**src/rtl/ctrlunit_seq.sv**
```systemverilog
// ctrlunit_seq: multi-cycle accumulator CPU control sequencer.
// Drives ALU/memory strobes from state, opcode, flags and mem ack.
//
// Ports:
//   clk_i, rst_i      clock, sync active-high reset
//   op_i [OPW-1:0]    opcode from instruction register
//   flags_i [1:0]     bit0 Z, bit1 C (used in EXEC only)
//   mem_rdy_i         memory acknowledge
//   alux_o aluy_o aluop_o wr_o wm_o jmp_o wf_o ldi_o
//   mem_rd_o ir_ld_o pc_inc_o   datapath strobes
//   state_o [2:0]     FETCH=0 DECODE=1 EXEC=2 HALT=3 ERR=4
//   illegal_o         undefined-opcode pulse
//   buserr_o          sticky memory timeout flag
module ctrlunit_seq #(
  parameter int OPW      = 3,
  parameter int WAIT_MAX = 15
) (
  input  logic           clk_i,
  input  logic           rst_i,
  input  logic [OPW-1:0] op_i,
  input  logic [1:0]     flags_i,
  input  logic           mem_rdy_i,
  output logic           alux_o,
  output logic           aluy_o,
  output logic           aluop_o,
  output logic           wr_o,
  output logic           wm_o,
  output logic           jmp_o,
  output logic           wf_o,
  output logic           ldi_o,
  output logic           mem_rd_o,
  output logic           ir_ld_o,
  output logic           pc_inc_o,
  output logic [2:0]     state_o,
  output logic           illegal_o,
  output logic           buserr_o
);

  localparam int CW = $clog2(WAIT_MAX + 1);
  localparam logic [CW-1:0] CNT_LAST = CW'(WAIT_MAX - 1);

  typedef enum logic [2:0] {
    FETCH  = 3'd0,
    DECODE = 3'd1,
    EXEC   = 3'd2,
    HALT   = 3'd3,
    ERR    = 3'd4
  } state_t;

  state_t        state_q, state_d;
  logic [CW-1:0] cnt_q;
  logic          buserr_q;
  logic          pend;
  logic [3:0]    opx;

  logic alux, aluy, aluop, wr, wm, jmp;
  logic wf, ldi, mem_rd, ir_ld, pc_inc, illegal;

  // Zero-extend so the 3-bit build decodes the same table.
  assign opx = 4'(op_i);

  always_comb begin
    state_d = state_q;
    pend    = 1'b0;
    alux    = 1'b0;
    aluy    = 1'b0;
    aluop   = 1'b0;
    wr      = 1'b0;
    wm      = 1'b0;
    jmp     = 1'b0;
    wf      = 1'b0;
    ldi     = 1'b0;
    mem_rd  = 1'b0;
    ir_ld   = 1'b0;
    pc_inc  = 1'b0;
    illegal = 1'b0;
    case (state_q)
      FETCH: begin
        mem_rd = 1'b1;
        pend   = 1'b1;
        if (mem_rdy_i) begin
          ir_ld   = 1'b1;
          pc_inc  = 1'b1;
          state_d = DECODE;
        end
      end
      DECODE: state_d = EXEC;
      EXEC: begin
        state_d = FETCH;
        case (opx)
          4'd0, 4'd1: begin
            mem_rd = 1'b1;
            aluop  = opx[0];
            pend   = 1'b1;
            wr     = mem_rdy_i;
            wf     = mem_rdy_i;
            if (!mem_rdy_i) state_d = EXEC;
          end
          4'd2: begin
            mem_rd = 1'b1;
            alux   = 1'b1;
            pend   = 1'b1;
            wr     = mem_rdy_i;
            if (!mem_rdy_i) state_d = EXEC;
          end
          4'd3: begin
            aluy = 1'b1;
            wm   = 1'b1;
            pend = 1'b1;
            if (!mem_rdy_i) state_d = EXEC;
          end
          4'd4:  jmp = 1'b1;
          4'd5:  jmp = flags_i[0];
          4'd6:  jmp = flags_i[1];
          4'd7: begin
            alux = 1'b1;
            wr   = 1'b1;
            ldi  = 1'b1;
          end
          4'd8:  jmp = !flags_i[0];
          4'd9:  jmp = !flags_i[1];
          4'd10: ;
          4'd15: state_d = HALT;
          default: illegal = 1'b1;
        endcase
      end
      HALT: state_d = HALT;
      ERR:  state_d = ERR;
      default: state_d = FETCH;
    endcase
    // A late ack on the last allowed cycle still completes.
    if (pend && !mem_rdy_i && cnt_q == CNT_LAST)
      state_d = ERR;
  end

  always_ff @(posedge clk_i) begin
    if (rst_i) begin
      state_q  <= FETCH;
      cnt_q    <= '0;
      buserr_q <= 1'b0;
    end else begin
      state_q <= state_d;
      if (state_d != state_q || mem_rdy_i || !pend)
        cnt_q <= '0;
      else
        cnt_q <= cnt_q + CW'(1);
      if (state_d == ERR && state_q != ERR)
        buserr_q <= 1'b1;
    end
  end

  // Reset cycle silences every output, whatever the state.
  assign alux_o    = alux    & ~rst_i;
  assign aluy_o    = aluy    & ~rst_i;
  assign aluop_o   = aluop   & ~rst_i;
  assign wr_o      = wr      & ~rst_i;
  assign wm_o      = wm      & ~rst_i;
  assign jmp_o     = jmp     & ~rst_i;
  assign wf_o      = wf      & ~rst_i;
  assign ldi_o     = ldi     & ~rst_i;
  assign mem_rd_o  = mem_rd  & ~rst_i;
  assign ir_ld_o   = ir_ld   & ~rst_i;
  assign pc_inc_o  = pc_inc  & ~rst_i;
  assign illegal_o = illegal & ~rst_i;
  assign buserr_o  = buserr_q & ~rst_i;
  assign state_o   = rst_i ? 3'd0 : state_q;

endmodule

```
**config.mk**
```make
export PLATFORM = ihp-sg13g2
export DESIGN_NAME = ctrlunit_seq
export DESIGN_NICKNAME = d
export VERILOG_FILES = /design/src/rtl/ctrlunit_seq.sv
export SDC_FILE = /design/constraint.sdc
export NUM_CORES = 1
export LEC_CHECK = 0
export ABC_AREA = 0
export BUFFER_PORTS_ARGS = -buffer_cell sg13g2_buf_2
export CAP_MARGIN = 20
export CORE_AREA = 18 18 81 84
export CTS_BUF_LIST = sg13g2_buf_16
export DETAILED_ROUTE_END_ITERATION = 8
export DIE_AREA = 0 0 99 102
export PLACE_DENSITY_LB_ADDON = 0.3
export SYNTH_ARGS = -nofsm -noshare
export SYNTH_HDL_FRONTEND = slang
export SYNTH_SLANG_ARGS = --single-unit
```
**constraint.sdc**
```tcl
create_clock -name clk_i -period 0.8 [get_ports clk_i]
set_input_delay 0.16 -clock clk_i [delete_from_list [all_inputs] [get_ports clk_i]]
set_output_delay 0.16 -clock clk_i [all_outputs]
set_load 0.01 [all_outputs]
```
==> results of run 1 <==
==> cells in the mapped netlist <==
cell type / instances / area share
inv_1: 7 / 0.040
buf_2: 1 / 0.0096
and3_1: 1 / 0.013
xor2_1: 2 / 0.031
nand2b_1: 1 / 0.0096
tiehi: 1 / 0.0077
nor2b_1: 2 / 0.019
nand4_1: 1 / 0.012
or3_2: 1 / 0.015
nor3_1: 8 / 0.077
o21ai_1: 3 / 0.029
or2_1: 3 / 0.029
xnor2_1: 1 / 0.015
buf_1: 3 / 0.023
tielo: 1 / 0.0077
nand3_1: 2 / 0.019
nor3_2: 1 / 0.017
nand2b_2: 1 / 0.015
nand2_1: 6 / 0.046
nor2_1: 9 / 0.069
dfrbpq_1: 8 / 0.42
nand2_2: 1 / 0.012
a21oi_1: 7 / 0.067
==> state kept, by name, summed over array words and instances, names as in the netlist <==
signal    flops
state_q       3
cnt_q         4
buserr_q      1
==> worst min-delay path: cells and delay by family <==
kind | cells | cell delay (ns)
AO/OA/AOI/OAI | 1 | 0.07
buffers and inverters | 1 | 0.08
AND/OR/NAND/NOR | 2 | 0.07
==> metrics by stage <==
step / util / worst slack (ns)
6_report: 0.383 / -0.200
5_1_grt: 0.383 / -0.270
4_1_cts: 0.376 / -0.201
3_5_place_dp: 0.325 / -0.133
3_3_place_gp: 0.325 / -0.109
2_1_floorplan: - / -0.0656
==> worst paths after layout <==
check	slack, ns	cells past startpoint	endpoint
worst min register to register	0.30	2	cnt_q[3]$_SDFF_PP0_
worst max-delay path	-0.20	5	jmp_o
worst max register to register	-0.07	6	cnt_q[2]$_SDFF_PP0_
worst min-delay path	0.30	4	state_q[1]$_SDFF_PP0_
==> cells by family after synthesis <==
logic type             Yosys count
AND/OR/NAND/NOR                 37
buffers and inverters           11
AO/OA/AOI/OAI                   10
flip-flops                       8
XOR/XNOR                         3
other                            2
==> layer usage <==
layer,wire length [um],track usage,vias to the layer above
Metal1,-,-,321
Metal2,1140,0.0762,245
Metal3,1110,0.0569,2
Metal5,0,0,-
Metal4,9,0,0
==> power by group through the flow <==
stage	logic (mW)	registers, mW	clock network, mW
2_1_floorplan	0.0527	0.565	0
3_3_place_gp	0.109	0.564	0
3_5_place_dp	0.110	0.564	0
4_1_cts	0.120	0.560	0.702
5_1_grt	0.139	0.561	0.731
6_report	0.125	0.560	0.692
==> cell usage in the layout (no fill, tap or decap), types with 4 or more instances in the layout <==
cell type / Yosys / routed
nand2_1: 6 / 5
tiehi: 1 / 8
nor2_2: 0 / 5
inv_1: 7 / 7
nor2_1: 9 / 4
nor3_2: 1 / 6
buf_1: 3 / 16
buf_2: 1 / 26
a21oi_1: 7 / 4
dfrbpq_1: 8 / 7
==> cell type report <==
cell class / instances / area share
clock buffers: 3 / 0.0887
clock inverters: 1 / 0.00355
inverters: 7 / 0.0260
multi-input cells: 50 / 0.353
flip-flops and latches: 8 / 0.257
tie cells: 9 / 0.0426
repair buffers: 42 / 0.229
==> timing repair <==
item                                    in CTS  in global routing
endpoints found under the setup margin      17                 21
pin swaps                                    4                  5
setup buffers                                3                  2
resized for setup                            8                  7
==> results.sh, run 1 <==
export IMPL_cts_buffers=3
export IMPL_cp_common_cell="buf_2"
export IMPL_p_clk_frac=0.502
export IMPL_p_int_mw=1.16
export IMPL_area_growth_pct=62.7
export IMPL_slowest_delay_ns=0.18
export IMPL_drc=0
export IMPL_seq_area_frac_synth=0.415
export IMPL_hp_start="mem_rdy_i"
export IMPL_gp_congestion=0.463
export IMPL_startpoint_type="register"
export IMPL_power_density_nw_per_um2=897
export IMPL_start_util=0.235
export IMPL_io_pins=24
export IMPL_dp_cells=113
export IMPL_clock_sinks=8
export IMPL_power_frac_comb=0.091
export IMPL_die_area_um2=10100
export IMPL_fp_row_count=17
export IMPL_skew_ns=0.000798
export IMPL_synth_simple_area_share=0.354
export IMPL_grt_setup_unrepaired="yes"
export IMPL_crit_required_ns=0.64
export IMPL_netlist_area_um2=943
export IMPL_reg2reg_from="state_q[2]$_SDFF_PP0_"
export IMPL_diodes=0
export IMPL_setup_viol=17
export IMPL_grt_use_total=0.0329
export IMPL_crit_path_max_fanout=3
export IMPL_ir_worst_vdd_v=0.0107
export IMPL_path_cells="nor3_2 -> buf_2 -> nand3_1 -> a21oi_1 -> buf_2"
export IMPL_cts_hold_buf=0
export IMPL_holdCritPathClass="in -> reg"
export IMPL_grt_pass1_wl_um=3610
export IMPL_worstPathArrival_ns=0.84
export IMPL_drv_slew=0
export IMPL_tns_ns=-2.12
export IMPL_critPathCaptureType="output pin"
export IMPL_insertion_delay_ns=0.12
export IMPL_nNetsFinal=129
export IMPL_placed_area_um2=1300
export IMPL_yosys_register_bits=8
export IMPL_p_switching_uw=219
export IMPL_critPathKind="reg -> out"
export IMPL_fillers=274
export IMPL_finalNonFillerCells=120
export IMPL_multiInputGateArea_um2=543
export IMPL_cts_path_max_buffers=2
export IMPL_violations="negative setup slack"
export IMPL_power_mw=1.38
export IMPL_core_um2=4010
export IMPL_min_period_ns=1.00
export IMPL_finalCritPeriodShare=1.25
export IMPL_holdWs_ns=0.295
export IMPL_cp_top_family="simple AND/OR/NAND/NOR gates"
export IMPL_seq_power_share=0.407
export IMPL_relSlewSlack=0.953
export IMPL_worstMarginPinSlew_ns=0.119
export IMPL_synthCells=71
export IMPL_fmaxAchievable_ghz=1.00
export IMPL_synth_compound_area_frac=0.0962
export IMPL_synth_cell_types=23
export IMPL_grt_max_degree=8
export IMPL_swShare=0.159
export IMPL_dr_pass1_iters=4
export IMPL_dp_hpwl_um=1830
export IMPL_outcome="finished, violations left"
export IMPL_drv_fanout=0
export IMPL_regArea_um2=394
export IMPL_finalHoldViolCount=0
export IMPL_die_y_um=102
export IMPL_wl_um=2260
export IMPL_wire_per_inst_um=18.8
export IMPL_synth_area_mux_share=0
export IMPL_io_buffers=22
export IMPL_clock_tree_root_cell="buf_16"
export IMPL_tap_cells=0
export IMPL_cts_tree="done"
export IMPL_p_leak_nw=160
export IMPL_clkTransAtPathRegs_ns=0.02
export IMPL_htree_levels=1
export IMPL_fin_area_um2=1530
export IMPL_synth_comb_area_leader="simple AND/OR/NAND/NOR gates"
export IMPL_synth_xor_area_frac=0.0462
export IMPL_cp_buffers_inverters=2
export IMPL_drt_iter0_markers=28
export IMPL_drive_gt1_frac=0.408
export IMPL_vias_per_cell=4.73
export IMPL_die_w_um=99
export IMPL_setup_worst_path_start="state_q[2]$_SDFF_PP0_"
export IMPL_grt_pass1_vias=605
export IMPL_worst_slack_ns=-0.200
export IMPL_worst_path_max_delay_cell="dfrbpq_2"
export IMPL_antenna_found_initial=0
export IMPL_synth_avg_cell_area_um2=13.3
export IMPL_max_cap_viol_count=0
export IMPL_yosysWarnings=1
export IMPL_grt_remaining_overflow=0
export IMPL_vias=568
export IMPL_ant_nets=0
(Power assumes the default switching activity.)
==> run 2, diff against run 1 <==
TNS_END_PERCENT = 50   (was unset)
==> results.sh, run 2 (synthesis results as in run 1) <==
export IMPL_outcome="finished, violations left"
export IMPL_violations="negative setup slack"
export IMPL_power_density_nw_per_um2=902
export IMPL_grt_pass1_vias=603
export IMPL_min_period_ns=0.997
export IMPL_gp_congestion=0.463
export IMPL_holdCritPathClass="in -> reg"
export IMPL_layout_common_cells="buf_2 (26), buf_1 (16), tiehi (8)"
export IMPL_power_mw=1.37
export IMPL_p_switching_uw=217
export IMPL_crit_path_max_fanout=3
export IMPL_antenna_found_initial=0
export IMPL_drc=0
export IMPL_fin_area_um2=1520
export IMPL_nNetsFinal=129
export IMPL_max_cap_viol_count=0
export IMPL_r2r_cells=6
export IMPL_power_frac_comb=0.089
export IMPL_largest_reg_flops=4
export IMPL_die_y_um=102
export IMPL_worstMarginPinSlew_ns=0.117
export IMPL_wl_metal3_um=1110
export IMPL_critPathCaptureType="output pin"
export IMPL_tap_cells=0
export IMPL_seq_power_share=0.407
export IMPL_critPathKind="reg -> out"
export IMPL_largest_register="cnt_q"
export IMPL_reg2reg_from="state_q[2]$_SDFF_PP0_"
export IMPL_p_int_mw=1.16
export IMPL_wl_um=2240
export IMPL_io_buffers=22
export IMPL_metal2Wirelength_um=1110
export IMPL_dp_hpwl_um=1830
export IMPL_finalNonFillerCells=120
export IMPL_cts_tree="done"
export IMPL_layout_commonest_cell="buf_2"
export IMPL_finalHoldViolCount=0
export IMPL_drive_gt1_frac=0.383
export IMPL_min_to="state_q[1]$_SDFF_PP0_"
export IMPL_worstPathArrival_ns=0.84
export IMPL_tns_ns=-2.06
export IMPL_cts_path_max_buffers=2
export IMPL_relSlewSlack=0.953
export IMPL_hp_start="mem_rdy_i"
export IMPL_diodes=0
export IMPL_ant_nets=0
export IMPL_fmaxAchievable_ghz=1.00
export IMPL_top_regs="cnt_q (4), state_q (3), buserr_q (1)"
export IMPL_place_ws_ns=-0.133
export IMPL_crit_required_ns=0.64
export IMPL_worst_slack_ns=-0.197
export IMPL_drv_slew=0
export IMPL_insertion_delay_ns=0.12
export IMPL_holdWs_ns=0.295
export IMPL_grt_use_total=0.0327
export IMPL_p_leak_nw=161
export IMPL_dr_pass1_iters=4
export IMPL_dp_cells=113
export IMPL_finalCritPeriodShare=1.25
export IMPL_drt_iter0_markers=28
export IMPL_fp_row_count=17
export IMPL_htree_levels=1
export IMPL_r2r_end="cnt_q[1]$_SDFF_PP0_"
export IMPL_hold_depth=4
export IMPL_wire_per_inst_um=18.7
export IMPL_cts_buffers=3
export IMPL_area_growth_pct=61.5
export IMPL_grt_pass1_wl_um=3590
export IMPL_skew_ns=0.000696
export IMPL_drv_fanout=0
export IMPL_vias=574
export IMPL_start_util=0.235
export IMPL_p_clk_frac=0.503
export IMPL_clkTransAtPathRegs_ns=0.02
export IMPL_die_area_um2=10100
export IMPL_grt_max_degree=8
export IMPL_rrSetupSlack_ns=-0.07
export IMPL_io_pins=24
export IMPL_setup_viol=16
export IMPL_die_w_um=99
export IMPL_clock_tree_root_cell="buf_16"
export IMPL_fillers=272
export IMPL_vias_per_cell=4.78
export IMPL_core_um2=4010
export IMPL_clock_sinks=8
export IMPL_placed_area_um2=1300
export IMPL_ir_worst_vdd_v=0.0107
export IMPL_startpoint_type="register"
export IMPL_grt_setup_unrepaired="yes"
export IMPL_finish_utilization=0.380
export IMPL_swShare=0.158
export IMPL_metal4WireLength_um=18
export IMPL_grt_remaining_overflow=0
## run 2: cell count changes in the layout (fill, tap and decap cells not counted)
| cell | change |
|---|---|
| nor2_1 | +3 |
| nor2_2 | -3 |
## run 2: worst max-delay path, stage by stage, from the launching register on
cell	delay [ns]
dfrbpq_2	0.18
nor3_2	0.11
buf_2	0.11
nand3_1	0.11
a21oi_1	0.10
buf_2	0.11
## run 2: repair_timing
action                     in CTS  in global routing
setup buffers                   2                  2
pin swaps                       2                  6
setup endpoints to repair      17                 21
resized for setup               5                  7
hold buffers                    0                  0
## run 2: layer usage
| metal | share of wire | up-vias | track usage |
|---|---|---|---|
| Metal5 | 0 | - | 0 |
| Metal4 | 0.0080 | 0 | 0 |
| Metal3 | 0.50 | 4 | 0.0569 |
| Metal2 | 0.49 | 249 | 0.0757 |
| Metal1 | - | 321 | - |
## run 2: how the worst max path moves through the flow
stage / start / endpoint / slack [ns] / cells past startpoint
final: state_q[2]$_SDFF_PP0_ / jmp_o / -0.20 / 5
after global routing: state_q[2]$_SDFF_PP0_ / jmp_o / -0.27 / 5
after CTS: state_q[2]$_SDFF_PP0_ / jmp_o / -0.20 / 5
after detailed placement: rst_i / jmp_o / -0.13 / 6
after global placement: rst_i / jmp_o / -0.11 / 6
after floorplan: state_q[2]$_SDFF_PP0_ / wm_o / -0.07 / 5
## run 2: cell type report
type	instances	area, um^2	share of cell area
clock buffers	3	136	0.0893
clock inverters	1	5.44	0.00357
inverters	7	39.9	0.0262
multi-input cells	50	532	0.349
flip-flops and latches	8	394	0.258
tie cells	9	65.3	0.0429
repair buffers	42	352	0.231
## run 2: power by group through the flow
stage | Clock [mW] | Combinational [mW] | Sequential (mW)
after detailed placement | 0 | 0.110 | 0.564
after global placement | 0 | 0.109 | 0.564
after CTS | 0.702 | 0.116 | 0.560
after global routing | 0.731 | 0.137 | 0.561
final | 0.692 | 0.123 | 0.560
after floorplan | 0 | 0.0527 | 0.565
==> run 3, diff against run 2 <==
REMOVE_ABC_BUFFERS = 1   (was unset)
==> results.sh, run 3 (synthesis results as in run 1) <==
export IMPL_ant_nets=0
export IMPL_drt_iter0_markers=30
export IMPL_grt_remaining_overflow=0
export IMPL_crit_required_ns=0.64
export IMPL_place_ws_ns=-0.112
export IMPL_holdCritPathClass="in -> reg"
export IMPL_worst_slack_ns=-0.195
export IMPL_min_period_ns=0.995
export IMPL_dr_pass1_iters=2
export IMPL_finalHoldViolCount=0
export IMPL_clkTransAtPathRegs_ns=0.02
export IMPL_finalCritPeriodShare=1.24
export IMPL_cts_tree="done"
export IMPL_cts_buffers=3
export IMPL_fp_row_count=17
export IMPL_wire_per_inst_um=18.3
export IMPL_layout_commonest_cell="buf_2"
export IMPL_skew_ns=0.00103
export IMPL_dp_cells=114
export IMPL_htree_levels=1
export IMPL_grt_use_total=0.0299
export IMPL_core_um2=4010
export IMPL_insertion_delay_ns=0.12
export IMPL_clock_sinks=8
export IMPL_startpoint_type="register"
export IMPL_grt_pass1_vias=592
export IMPL_antenna_found_initial=0
export IMPL_fmaxAchievable_ghz=1.00
export IMPL_vias=576
export IMPL_ir_worst_vdd_v=0.00664
export IMPL_critPathKind="reg -> out"
export IMPL_vias_per_cell=4.84
export IMPL_start_util=0.235
export IMPL_tap_cells=0
export IMPL_setup_viol=17
export IMPL_max_cap_viol_count=0
export IMPL_p_leak_nw=162
export IMPL_grt_max_degree=8
export IMPL_drv_slew=0
export IMPL_die_y_um=102
export IMPL_grt_setup_unrepaired="yes"
export IMPL_holdWs_ns=0.294
export IMPL_power_density_nw_per_um2=893
export IMPL_worstPathArrival_ns=0.84
export IMPL_dp_hpwl_um=1740
export IMPL_relSlewSlack=0.944
export IMPL_largest_reg_flops=4
export IMPL_fillers=271
export IMPL_violations="negative setup slack"
export IMPL_die_area_um2=10100
export IMPL_largest_register="cnt_q"
export IMPL_top_regs="cnt_q (4), state_q (3), buserr_q (1)"
export IMPL_drv_fanout=0
export IMPL_die_w_um=99
export IMPL_finalNonFillerCells=119
export IMPL_worstMarginPinSlew_ns=0.139
export IMPL_drive_gt1_frac=0.420
export IMPL_layout_common_cells="buf_2 (26), buf_1 (16), tiehi (8)"
export IMPL_wl_um=2180
export IMPL_cts_path_max_buffers=2
export IMPL_clock_tree_root_cell="buf_16"
export IMPL_io_pins=24
export IMPL_crit_path_max_fanout=4
export IMPL_nNetsFinal=129
export IMPL_area_growth_pct=61.9
export IMPL_io_buffers=22
export IMPL_outcome="finished, violations left"
export IMPL_gp_congestion=0.446
export IMPL_critPathCaptureType="output pin"
export IMPL_grt_pass1_wl_um=3300
export IMPL_drc=0
export IMPL_diodes=0
[run 3: cell types whose count changed in the layout (fill, tap and decap cells not counted)]
cell and change:
inv_1 -1, dfrbpq_1 -1, dfrbpq_2 +1, nor3_1 +1
nor3_2 -1, nand2_1 -1, nor2_2 +3, nor2_1 -3
nand2_2 +1
[run 3: final timing paths]
path | to | startpoint | cells past startpoint | slack [ns]
worst max-delay path | wf_o | state_q[2]$_SDFF_PP0_ | 5 | -0.20
worst min-delay path | state_q[2]$_SDFF_PP0_ | mem_rdy_i | 3 | 0.29
worst max register to register | cnt_q[1]$_SDFF_PP0_ | state_q[2]$_SDFF_PP0_ | 7 | -0.13
worst min register to register | cnt_q[3]$_SDFF_PP0_ | cnt_q[3]$_SDFF_PP0_ | 2 | 0.31
[run 3: repair_timing]
| action | 4_1_cts | 5_1_grt |
|---|---|---|
| pin swaps | 2 | 5 |
| hold buffers | 0 | 0 |
| endpoints found under the setup margin | 16 | 19 |
| gates resized for setup | 5 | 16 |
| setup buffers | 0 | 3 |
[run 3: where the power goes]
part | switching [mW] | total, mW | internal, mW
sequential | 0.00559 | 0.563 | 0.557
clock | 0.135 | 0.679 | 0.544
combinational | 0.0695 | 0.123 | 0.0534
[run 3: layer usage]
| metal | vias up | wire length, um | GRT usage |
|---|---|---|---|
| Metal2 | 249 | 1080 | 0.0668 |
| Metal1 | 323 | - | - |
| Metal5 | - | 0 | 0 |
| Metal4 | 0 | 23 | 0 |
| Metal3 | 4 | 1080 | 0.0539 |
[run 3: area by class of cell]
| type | instances | area [um^2] | share of cell area |
|---|---|---|---|
| tie | 9 | 65.3 | 0.0428 |
| multi-input combinational | 50 | 539 | 0.353 |
| inverter | 7 | 39.9 | 0.0261 |
| timing repair buffer | 42 | 352 | 0.230 |
| clock buffer | 3 | 136 | 0.0891 |
| sequential | 8 | 396 | 0.259 |
[run 3: critical path, cell delays in order, from the launching register on]
cell and delay (ns):
dfrbpq_2 0.18, nor3_2 0.14, nand2_2 0.07, or2_1 0.16, nor3_2 0.07, buf_2 0.10
[run 3: stage by stage]
stage	setup TNS, ns	power (mW)	instance area (um^2)	util
2_1_floorplan	-0.218	0.612	963	-
3_3_place_gp	-1.04	0.670	1290	0.323
3_5_place_dp	-1.15	0.670	1290	0.323
4_1_cts	-1.96	1.36	1460	0.363
5_1_grt	-3.75	1.42	1530	0.381
6_report	-2.16	1.36	1530	0.381
